<file path="src/rtl/crypt_stream_pipe.sv">
// crypt_stream_pipe: streaming keyed byte-transform pipeline.
// NUM_STAGES registered rounds, one 32-bit word per cycle, valid/ready on both
// sides. Each word carries its own key and mode; outputs are framed into
// blocks of NUM_WORDS with out_last and a registered block_done pulse.
module crypt_stream_pipe #(
    parameter int NUM_STAGES = 5,
    parameter int NUM_WORDS  = 4,
    parameter int KEY_W      = 2 * NUM_STAGES
) (
    input  logic             clk,
    input  logic             reset,
    input  logic             in_valid,
    output logic             in_ready,
    input  logic [31:0]      in_data,
    input  logic [KEY_W-1:0] in_key,
    input  logic             in_mode,
    output logic             out_valid,
    input  logic             out_ready,
    output logic [31:0]      out_data,
    output logic             out_last,
    output logic             block_done,
    output logic [3:0]       occupancy
);

    localparam int IDX_W = (NUM_WORDS > 1) ? $clog2(NUM_WORDS) : 1;

    // Forward round selected by a 2-bit key pair.
    function automatic logic [31:0] round_fwd(input logic [1:0] p, input logic [31:0] w);
        logic [31:0] r;
        r = w;
        case (p)
            2'b00: r = {w[23:0], w[31:24]};
            2'b01: r = w ^ 32'hA5A5A5A5;
            2'b10: for (int b = 0; b < 4; b++) r[8*b +: 8] = {w[8*b +: 7], w[8*b+7]};
            2'b11: for (int b = 0; b < 4; b++) r[8*b +: 8] = {w[8*b +: 4], w[8*b+4 +: 4]};
        endcase
        return r;
    endfunction

    // Inverse round; XOR and nibble swap are their own inverses.
    function automatic logic [31:0] round_inv(input logic [1:0] p, input logic [31:0] w);
        logic [31:0] r;
        r = w;
        case (p)
            2'b00: r = {w[7:0], w[31:8]};
            2'b01: r = w ^ 32'hA5A5A5A5;
            2'b10: for (int b = 0; b < 4; b++) r[8*b +: 8] = {w[8*b], w[8*b+1 +: 7]};
            2'b11: for (int b = 0; b < 4; b++) r[8*b +: 8] = {w[8*b +: 4], w[8*b+4 +: 4]};
        endcase
        return r;
    endfunction

    logic advance;
    logic in_hs;
    logic out_hs;

    // Global stall: the whole pipe moves together, bubbles included.
    assign advance  = !out_valid || out_ready;
    assign in_ready = advance;
    assign in_hs    = in_valid && in_ready;
    assign out_hs   = out_valid && out_ready;

    for (genvar i = 0; i < NUM_STAGES; i++) begin : g_stage
        logic [31:0]      src_data;
        logic [KEY_W-1:0] src_key;
        logic             src_mode;
        logic             src_valid;
        logic [1:0]       pair;
        logic [31:0]      data_q;
        logic             valid_q;

        if (i == 0) begin : g_first
            assign src_data  = in_data;
            assign src_key   = in_key;
            assign src_mode  = in_mode;
            assign src_valid = in_valid;
        end else begin : g_rest
            assign src_data  = g_stage[i-1].data_q;
            assign src_key   = g_stage[i-1].g_meta.key_q;
            assign src_mode  = g_stage[i-1].g_meta.mode_q;
            assign src_valid = g_stage[i-1].valid_q;
        end

        // Encrypt walks key pairs MS-first; decrypt walks them LS-first.
        assign pair = src_mode ? src_key[2*i +: 2] : src_key[2*(NUM_STAGES-1-i) +: 2];

        // Stage register: transformed word and its valid bit.
        always_ff @(posedge clk or posedge reset) begin
            if (reset) begin
                data_q  <= '0;
                valid_q <= 1'b0;
            end else if (advance) begin
                data_q  <= src_mode ? round_inv(pair, src_data) : round_fwd(pair, src_data);
                valid_q <= src_valid;
            end
        end

        // Key and mode travel with the word; the final stage has no consumer for them.
        if (i < NUM_STAGES - 1) begin : g_meta
            logic [KEY_W-1:0] key_q;
            logic             mode_q;

            // Per-word key/mode carried alongside the data.
            always_ff @(posedge clk or posedge reset) begin
                if (reset) begin
                    key_q  <= '0;
                    mode_q <= 1'b0;
                end else if (advance) begin
                    key_q  <= src_key;
                    mode_q <= src_mode;
                end
            end
        end
    end

    assign out_valid = g_stage[NUM_STAGES-1].valid_q;
    assign out_data  = g_stage[NUM_STAGES-1].data_q;

    logic [IDX_W-1:0] out_idx_q;
    logic             block_done_q;
    logic [3:0]       occ_q;

    assign out_last   = out_valid && (out_idx_q == IDX_W'(NUM_WORDS - 1));
    assign block_done = block_done_q;
    assign occupancy  = occ_q;

    // Output framing: word index within block and the post-block pulse.
    always_ff @(posedge clk or posedge reset) begin
        if (reset) begin
            out_idx_q    <= '0;
            block_done_q <= 1'b0;
        end else begin
            block_done_q <= out_hs && out_last;
            if (out_hs) begin
                out_idx_q <= (out_idx_q == IDX_W'(NUM_WORDS - 1)) ? '0 : out_idx_q + 1'b1;
            end
        end
    end

    // Word count in flight: +1 per accepted input, -1 per delivered output.
    always_ff @(posedge clk or posedge reset) begin
        if (reset) begin
            occ_q <= '0;
        end else begin
            case ({in_hs, out_hs})
                2'b10:   occ_q <= occ_q + 4'd1;
                2'b01:   occ_q <= occ_q - 4'd1;
                default: occ_q <= occ_q;
            endcase
        end
    end

endmodule
</file>
<file path="config.mk">
export PLATFORM = ihp-sg13g2
export DESIGN_NAME = crypt_stream_pipe
export DESIGN_NICKNAME = d
export VERILOG_FILES = /design/src/rtl/crypt_stream_pipe.sv
export SDC_FILE = /design/constraint.sdc
export NUM_CORES = 1
export LEC_CHECK = 0
export BUFFER_PORTS_ARGS = -buffer_cell sg13g2_buf_2
export CORE_MARGIN = 20
export CORE_UTILIZATION = 55
export DETAILED_ROUTE_END_ITERATION = 7
export PLACE_DENSITY = 0.72
export SETUP_SLACK_MARGIN = 0.3
export SYNTH_ARGS = -nofsm -noshare
export SYNTH_HDL_FRONTEND = slang
export SYNTH_SLANG_ARGS = --single-unit
export TNS_END_PERCENT = 1
</file>
<file path="constraint.sdc">
create_clock -name clk -period 5.2 [get_ports clk]
set_clock_uncertainty 0.05 [all_clocks]
set_input_delay 0.52 -clock clk [delete_from_list [all_inputs] [get_ports clk]]
set_output_delay 0.52 -clock clk [all_outputs]
set_load 0.01 [all_outputs]
</file>
[Yosys cells after proc, flatten, opt, wreduce, memory -nomap -nowiden]
Index checks and enable logic that the tools add are counted.
Word-level totals
  output and inout port bits: 40
  register bits: 216
  word-level logic and storage cells: 80
  input port bits: 47
Cells by class
  reduce and logical (&&, ||, !) cells: 12
  mux-type cells: 21
  bitwise logic cells: 5
  equal/unequal tests: 18
  add/sub/neg operators: 3
Operators with widths (count)
  case mux 32 bit (4 select lines): 10
  two-way mux 32 bit: 5
  inverter 16 bit: 5
  == test 2 bit, second input constant: 12
  == test 2 x 1 -> 1 bit, second input constant: 6
  zero test 2 bit: 5
  two-way mux 2 bit: 5
  case mux 4 bit (2 select lines): 1
  adder 4 x 1 -> 4 bit, second input constant: 1
  logical AND 1 bit: 4
  subtractor 4 x 1 -> 4 bit, second input constant: 1
  adder 2 x 1 -> 2 bit, second input constant: 1
  nonzero test 2 bit: 1
  zero test 1 bit: 1
  logical OR 1 bit: 1

[Depth between registers and ports, before layout]
Gate-level depths: netlist of the first run.
  word-level depth: 5
  mapped depth: 9
  gate-level depth less buffers: 5

[Least setup slack after synthesis of the first run]
OpenSTA, ideal clock, no wires.
  path type: input -> output
  from: input out_ready
  to: output in_ready
  cell stages on the path: 5
  path slack: 3705 ps
  data arrival time: 925 ps
  cell sequence: nor2b_1 -> buf_8 -> inv_2 -> buf_4 -> buf_4
On the way
  word-level cells in the longest chain between the ends: 1
RTL lines
  start, declared: line 18  | input logic out_ready,
  logical OR 1 bit: line 58  | assign advance = !out_valid || out_ready;
  end, declared: line 13  | output logic in_ready,
Every way passes these cells.

[Final worst setup path of the first run]
  from: input out_ready
  to: register g_stage[2].data_q[9]
On the way
  word-level cells in the longest chain between the ends: 1
RTL lines
  logical OR 1 bit: line 58
  end signal, assigned: line 93  | data_q <= src_mode ? round_inv(pair, src_data) : round_fwd(pair, src_data);
  end, declared: line 69  | logic [31:0] data_q;
Every way passes these cells.
A chain may end at the register's enable or synchronous reset.

==> flow_summary.ini, run 1 <==
[status]
status = complete, no violations

[logic_synthesis]
synth_top_area_share_pct = 33.1
syn_nets = 2123
syn_area_per_cell_um2 = 14.9
ys_ff_latch = 208
synth_area_leaders = dfrbpq_1, mux2_1, a21oi_1, mux4_1, o21ai_1
synth.distinct_cells = 35
yosys.area.top_type = dfrbpq_1
yosysWarnings = 1
netlist_area_um2 = 30800
syn_inst = 2076
synth-seq-area-share_pct = 33.1

[power]
power.share.combinational_pct = 42.8
ir_drop_mv = 7.34
power.internal_w = 0.00593
seq_power_share_pct = 43.2
p_clk_share_pct = 14.0
switching_share_pct = 36.7
power.net_switching_w = 0.00344
leakagePower_nw = 1650
p_per_area_nw_per_um2 = 305
finalPower_w = 0.00937

[setup_path]
reg2reg_slack_ps = 3030
worst-path-stages = 11
worst_setup_path_end_kind = flip-flop
max_stage_delay_ps = 300
critPathSlowestCell = nor2b_1
reg2reg_depth = 10
endpoint = g_stage[2].data_q[9]
rr_endpoint = g_stage[2].data_q[9]
worst-setup-path-type = in -> reg
worst-endpoint-arrival_ps = 2300
critical_path.most_common_cell = buf_1
cp-start-kind = input pin
path_delay_family = buffers and inverters
critPathMaxFanout = 8
worst-path-buf-inv = 8
required_ps = 5320
reg2reg_from = out_valid
critPathLaunch = out_ready
path_cells = buf_2 > nor2b_1 > buf_1 > buf_1 > buf_1 > buf_1 > buf_1 > buf_1 > buf_1 > nand2_1 > o21ai_1

[clock_tree]
cts.clk_slew.worst_paths_ps = 30
clock-sinks = 208
insertion_delay_ps = 310
cts_setup_buffers = 0
ctsLongestPathBuffers = 3
cts_buffers = 31
cts_tree = built
root_buffer = buf_8
cts-resized-gates = 0
ctsHoldBuffers = 0
h-tree-depth = 2

[sta]
rsz0062_at_grt = false
hold_viol = 0
worst_pin_slew_ps = 515
setup_ws_ps = 3020
relSlewSlack_pct = 79.4
min_period_ps = 2180
slew_violations = 0
fmax_mhz = 458
setup_viol = 0
fin_setup_tns_ps = 0
fin_crit_sh_pct = 42.0
drv_fanout = 0

[drt]
avgRoutedWirePerCell_um = 34.2
drtAntennaViolNets = 0
wirelength_um = 71300
drc = 0
vias = 16200
drtIter0Drc = 1463
firstDrtPassIters = 5
avgViaCountPerCell = 7.74

[placement]
pre_cts_slack_ps = 2720
place.gp.congestion = 0.554
numPortBuffers = 86
placed_cells = 2055
hpwl_um = 55100

[worst_hold_path]
min_path_type = reg -> reg

[floorplanning]
rows = 61
tap_cells = 0
die_x_um = 277
die_y_um = 277
io_pins = 87
coreArea_um2 = 54500
start_util_pct = 56.6
dieArea_um2 = 76600

[cells_and_area]
fin_cells = 2088
final_cell_mix = a21oi_1, buf_1, dfrbpq_1
finalCoreUtilization_pct = 56.4
final_common_cell = a21oi_1
antenna_cells = 0
syn2layout_area_growth_pct = -0.388
drive_gt1_share_pct = 6.66
nets = 2135

[global_route]
grt_overflow = 0
grt_use_total_pct = 11.8
grt_pass1_wl_um = 109000
grt_pass1_vias = 15100
antenna_found_initial = 0
grt_max_degree = 9

[job]
drv_cap = 0
## worst min path at each step
stage                          startpoint                    endpoint  slack (ps)  cells after the start
3_3_place_gp                 out_idx_q[1]                out_idx_q[1]         220                      1
4_1_cts        g_stage[0].g_meta.key_q[8]  g_stage[0].g_meta.key_q[8]         230                      2
6_report       g_stage[0].g_meta.key_q[8]  g_stage[0].g_meta.key_q[8]         230                      2
3_5_place_dp   g_stage[0].g_meta.key_q[8]  g_stage[0].g_meta.key_q[8]         230                      2
2_1_floorplan                out_idx_q[1]                out_idx_q[1]         210                      1
5_1_grt                      out_idx_q[1]                out_idx_q[1]         250                      1
## metrics by stage
stage | hold slack (ps) | cell area (µm²)
after detailed placement | 228 | 29300
final | 232 | 30700
after CTS | 235 | 30700
after global placement | 220 | 29300
after floorplan | 209 | 30800
after global routing | 247 | 30700
## synthesized netlist by cell type (all sizes together)
master,n
nor2,92
o21ai,193
nand3,54
mux2,157
dfrbpq,208
mux4,51
nand4,1
and3,4
and2,23
nand3b,3
buf,361
or2,13
xnor2,6
a21o,5
nand2b,79
a221oi,78
inv,108
nor4,1
nor2b,46
nor3,5
nand2,164
a21oi,297
a22oi,127
## metal layers
metal	wire (µm)	track usage (%)	vias to the layer above
Metal2	33500	30.2	7581
Metal4	7290	0.767	31
Metal5	210	0	-
Metal1	-	-	7471
Metal3	30400	17.7	1079
## registers in the layout (all words and copies together), names as in the netlist
name and cells:
out_valid 1, g_stage.valid_q 4, occupancy 4, g_stage.g_meta.mode_q 4, g_stage.data_q 128, g_stage.g_meta.key_q 32
out_idx_q 2, block_done 1, out_data 32
## area by class of cell
cell class,instances,area (µm²)
Inverter,108,602
Timing Repair Buffer,340,2630
Clock buffer,33,1390
Fill cell,3009,23700
Sequential cell,208,10200
Multi-Input combinational cell,1399,15900
## logic make-up (layout without fill, tap and decap cells)
family | after synthesis | after routing | share of synthesized area (%)
AOI/OAI and AO/OA | 700 | 700 | 22.8
and+or+nand+nor | 485 | 485 | 13.0
buffers and inverters | 469 | 481 | 15.4
muxes | 208 | 208 | 15.5
DFF | 208 | 208 | 33.1
xor gates and xnor gates | 6 | 6 | 0.282
## worst register-to-register path: cells and delay by family, from the launching register on
| kind | cells | stage delay [ps] |
|---|---|---|
| flops | 1 | 230 |
| compound gates | 1 | 50 |
| buf+inv | 7 | 1270 |
| simple gates | 2 | 440 |
## power by group through the flow
| stage | logic [W] | registers [W] | clock network (W) |
|---|---|---|---|
| global placement | 0.00386 | 0.00403 | 0 |
| global route | 0.00435 | 0.00413 | 0.00137 |
| detailed placement | 0.00392 | 0.00404 | 0 |
| floorplan | 0.00382 | 0.00340 | 0 |
| finish | 0.00401 | 0.00405 | 0.00131 |
| CTS | 0.00394 | 0.00403 | 0.00131 |
No activity file was read; power rests on OpenSTA's default activity.
==> run 2: changes to the inputs <==
--- a/config.mk
+++ b/config.mk
@@ -5,11 +5,12 @@
 export SDC_FILE = /design/constraint.sdc
 export NUM_CORES = 1
 export LEC_CHECK = 0
+export ABC_AREA = 1
 export BUFFER_PORTS_ARGS = -buffer_cell sg13g2_buf_2
 export CORE_MARGIN = 20
 export CORE_UTILIZATION = 55
 export DETAILED_ROUTE_END_ITERATION = 7
-export PLACE_DENSITY = 0.72
+export PLACE_DENSITY = 0.75
 export SETUP_SLACK_MARGIN = 0.3
 export SYNTH_ARGS = -nofsm -noshare
 export SYNTH_HDL_FRONTEND = slang
==> constraint.sdc (replaced) <==
create_clock -name clk -period 1.8 [get_ports clk]
set_clock_uncertainty 0.05 [all_clocks]
set_input_delay 0.18 -clock clk [delete_from_list [all_inputs] [get_ports clk]]
set_output_delay 0.18 -clock clk [all_outputs]
set_load 0.01 [all_outputs]
==> flow_summary.ini, run 2 <==
[status]
status = complete, no violations

[floorplanning]
tap_cells = 0
dieArea_um2 = 73400
rows = 60
io_pins = 87
die_x_um = 271
die_y_um = 271
coreArea_um2 = 52300
start_util_pct = 56.2

[cells_and_area]
final_cell_mix = nand2_1, nor2_1, a21oi_1
nets = 2584
fin_cells = 2537
largest-register = g_stage.data_q
antenna_cells = 0
syn2layout_area_growth_pct = 5.47
final_area_um2 = 31000
final_common_cell = nand2_1
largest_reg_flops = 128
drive_gt1_share_pct = 18.3

[clock_tree]
ctsLongestPathBuffers = 3
root_buffer = buf_8
cts_buffers = 31
cts_tree = built
insertion_delay_ps = 310
h-tree-depth = 2
cts.clk_slew.worst_paths_ps = 30
clock-sinks = 208

[sta]
drv_fanout = 0
setup_viol = 0
slew_violations = 0
fin_crit_sh_pct = 82.0
hold-worst-slack_ps = 39.2
setup_ws_ps = 325
fmax_mhz = 678
min_period_ps = 1480
hold_viol = 0
fin_setup_tns_ps = 0
rsz0062_at_grt = true
relSlewSlack_pct = 84.6
worst_pin_slew_ps = 385

[placement]
placed_area_um2 = 29300
placed_cells = 2486
place.gp.congestion = 0.550
pre_cts_slack_ps = 227
hpwl_um = 56400
numPortBuffers = 86

[setup_path]
worst-setup-path-type = reg -> reg
worst_setup_path_end_kind = flip-flop
critical_path.most_common_cell = nor2_1
worst-path-buf-inv = 4
max_stage_delay_ps = 230
critPathSlowestCell = nor3_1
worst-endpoint-arrival_ps = 1610
critPathMaxFanout = 8
required_ps = 1930
path_delay_family = simple AND/OR/NAND/NOR gates
path_cells = inv_1 > nor2_1 > buf_4 > buf_1 > buf_1 > nor3_1 > nand2_1 > nor2_1 > nor2_1
cp-start-kind = flip-flop

[logic_synthesis]
syn_nets = 2408
synth.cells.most_frequent = nand2_1, nor2_1, a21oi_1
netlist_area_um2 = 29300
post-synth-top-count-cell = nand2_1
ys_ff_latch = 208
yosysWarnings = 1
synth-seq-area-share_pct = 34.7
yosys.area.top_type = dfrbpq_1
syn_area_per_cell_um2 = 12.4
ys.flop_type = dfrbpq_1
synth_top_area_share_pct = 34.7
syn_inst = 2361
synth_area_leaders = dfrbpq_1, nand2_1, nor2_1, a21oi_1, nand2_2
synth.distinct_cells = 27

[global_route]
use_metal4_pct = 1.32
top_usage_layer = Metal2
metal2_usage_pct = 30.2
grt_use_total_pct = 12.1
grt_pass1_wl_um = 106000
grt_util_metal3_pct = 18.4
grt_pass1_vias = 15600
antenna_found_initial = 0
grt_max_degree = 9
grt_overflow = 0

[drt]
avgViaCountPerCell = 6.47
drc = 0
wirelength_um = 69300
drtIter0Drc = 1311
avgRoutedWirePerCell_um = 27.3
vias = 16400
drtAntennaViolNets = 0
firstDrtPassIters = 5

[power]
ir_drop_mv = 22.9
leakagePower_nw = 1490
p_per_area_nw_per_um2 = 885

[worst_hold_path]
min_path_type = in -> reg

[job]
drv_cap = 0
## run 2: cell types whose count changed in the layout (fill, tap and decap cells not counted), moves of 69 or more
cell	delta
a22oi_1	-107
nand2_1	+310
o21ai_1	-109
mux2_1	-144
a221oi_1	-77
nor2_1	+310
nand2_2	+188
nand2b_1	-74
nor2_2	+69
## run 2: cell families (layout without fill, tap and decap cells)
group	Yosys count	after routing	share of synthesized area (%)
muxes	13	13	0.804
xor gates and xnor gates	3	3	0.148
AOI/OAI and AO/OA	392	392	12.3
buffers and inverters	349	525	12.0
and+or+nand+nor	1396	1396	40.1
DFF	208	208	34.7
## run 2: final timing paths
path	from	endpoint	slack (ps)	depth (start not counted)
setup / recovery	out_valid	g_stage[0].data_q[24]	320	9
hold / removal	in_valid	g_stage[0].valid_q	40	3
setup reg to reg	out_valid	g_stage[0].data_q[24]	320	9
hold reg to reg	g_stage[3].valid_q	out_valid	240	1
max in group asynchronous	reset	g_stage[2].g_meta.key_q[9]	1060	5
min in group asynchronous	reset	g_stage[0].data_q[27]	70	2
## run 2: area by class of cell
class                      count  area, µm²
multi-input combinational   1804      15700
clock buffer                  33       1390
fill                        2991      21300
sequential                   208      10200
timing repair buffer         357       2940
inverter                     135        760
## run 2: power breakdown
part           internal (W)  switching [W]
clock               0.00245        0.00135
sequential          0.00943        0.00193
combinational       0.00444        0.00779
## run 2: metal layers
layer   routed length, µm  vias to the layer above
Metal1                  -                     8024
Metal4               6380                       16
Metal3              29300                      902
Metal2              33400                     7469
Metal5                151                        -
## run 2: tightest hold or removal path, stage by stage
cell     delay (ps)
buf_2            70
inv_2            40
o21ai_1          60
## run 2: stage by stage
step	util [%]	power, W
floorplan	-	0.0206
global placement	56.1	0.0229
detailed placement	56.1	0.0231
CTS	59.0	0.0270
global route	59.2	0.0290
finish	59.2	0.0274
## run 2: repair_timing
action | in CTS | in global routing
pin swaps | 0 | 8
setup buffers | 0 | 12
hold buffers | 6 | 0
endpoints found under the hold margin | 6 | 0
setup endpoints to repair | 17 | 130
gates resized for setup | 2 | 13
==> run 3: changes to the inputs <==
==> constraint.sdc (replaced) <==
create_clock -name clk -period 1.3 [get_ports clk]
set_clock_uncertainty 0.05 [all_clocks]
set_input_delay 0.13 -clock clk [delete_from_list [all_inputs] [get_ports clk]]
set_output_delay 0.13 -clock clk [all_outputs]
set_load 0.01 [all_outputs]
==> flow_summary.ini, run 3 (synthesized netlist as in run 2, its figures left out) <==
[power]
p_per_area_nw_per_um2 = 1230
leakagePower_nw = 1370
ir_drop_mv = 23.9

[floorplanning]
dieArea_um2 = 73400
rows = 60
io_pins = 87
die_y_um = 271
coreArea_um2 = 52300
die_x_um = 271
start_util_pct = 56.2
tap_cells = 0

[drt]
wl_metal4_um = 7140
wirelength_um = 75400
drtAntennaViolNets = 0
vias = 17200
metal3_length_um = 30500
firstDrtPassIters = 5
drc = 0
avgRoutedWirePerCell_um = 28.8
drtIter0Drc = 1571
avgViaCountPerCell = 6.58
wl_metal2_um = 37400

[cells_and_area]
final_cell_mix = nand2_1, nor2_1, nand2_2
antenna_cells = 0
largest_reg_flops = 128
largest-register = g_stage.data_q
nets = 2660
drive_gt1_share_pct = 35.1
syn2layout_area_growth_pct = 19.3
final_common_cell = nand2_1

[setup_path]
worst-endpoint-arrival_ps = 1450
critPathMaxFanout = 7
required_ps = 1440
reg2reg_from = g_stage[0].g_meta.key_q[7]
worst_setup_path_end_kind = flip-flop
cp-start-kind = flip-flop
worst-setup-path-type = reg -> reg
critPathLaunch = g_stage[0].g_meta.key_q[7]

[global_route]
antenna_found_initial = 0
grt_max_degree = 9
grt_pass1_wl_um = 110000
grt_pass1_vias = 16000
grt_overflow = 0
grt_use_total_pct = 12.6

[clock_tree]
ctsLongestPathBuffers = 3
cts_buffers = 31
root_buffer = buf_8
insertion_delay_ps = 310
cts_tree = built
cts.clk_slew.worst_paths_ps = 30
h-tree-depth = 2
clock-sinks = 208

[sta]
fin_crit_sh_pct = 101
rsz0062_at_grt = true
setup_viol = 1
hold-worst-slack_ps = 16.5
slew_violations = 0
hold_viol = 0
drv_fanout = 0
relSlewSlack_pct = 87.8
fmax_mhz = 765
min_period_ps = 1310
worst_pin_slew_ps = 306
setup_ws_ps = -6.73

[status]
violations = negative setup slack
status = complete, but fails checks

[worst_hold_path]
min_from = in_key[9]
min_path_type = in -> reg

[job]
drv_cap = 0

[placement]
numPortBuffers = 86
hpwl_um = 58000
place.gp.congestion = 0.571
pre_cts_slack_ps = -57.0
-- run 3: timing repair --
action / in CTS / in global routing
pin swaps: 16 / 120
setup buffers: 16 / 15
resized for setup: 62 / 422
endpoints found under the hold margin: 8 / 2
setup endpoints to repair: 203 / 204
hold buffers: 8 / 2
cloned: 0 / 0
-- run 3: layout make-up --
cell class	count	area, µm²
inverters	135	804
clock buffers	33	1390
multi-input cells	1804	17000
fillers	2563	17200
repair buffers	433	5660
flip-flops and latches	208	10200
-- run 3: final timing paths --
path	to	slack, ps	cells past startpoint
worst max-delay path	g_stage[1].data_q[5]	-7	13
worst min-delay path	g_stage[0].g_meta.key_q[9]	20	3
worst max register to register	g_stage[1].data_q[5]	-7	13
max in group asynchronous	g_stage[1].data_q[16]	750	5
min in group asynchronous	g_stage[0].data_q[31]	140	3
worst min register to register	g_stage[2].g_meta.key_q[3]	230	2
-- run 3: metal layers --
layer	vias up	global-route usage [%]	share of wire (%)
Metal2	7924	32.1	50
Metal4	44	1.05	9.5
Metal5	-	0.0470	0.47
Metal1	8164	-	-
Metal3	1059	18.7	40
-- run 3: power breakdown --
part / switching (W) / internal [W] / total, W
Clock: 0.00189 / 0.00339 / 0.00528
Combinational: 0.0125 / 0.00944 / 0.0219
Sequential: 0.00283 / 0.0131 / 0.0159
-- run 3: critical path, stage by stage (launching register included) --
cell and delay (ps):
dfrbpq_1 180, inv_2 40, o21ai_1 160, buf_2 140, nor2_2 60, buf_8 100, buf_16 80, buf_8 70
nand2_2 40, nand2_2 50, nand2_2 30, nand2_2 60, nor2_2 100, nor2_2 40
-- run 3: metrics by stage --
step                      util [%]  cells  total power (W)  cell area [µm²]  setup TNS, ps
after floorplan                  -   2361           0.0285            29400              0
after global placement        58.5   2539           0.0329            30600           -134
after detailed placement      58.5   2539           0.0334            30600          -1120
after CTS                     62.2   2596           0.0394            32500              0
after global routing          67.0   2613           0.0453            35000           -858
final                         67.0   2613           0.0431            35000          -6.73
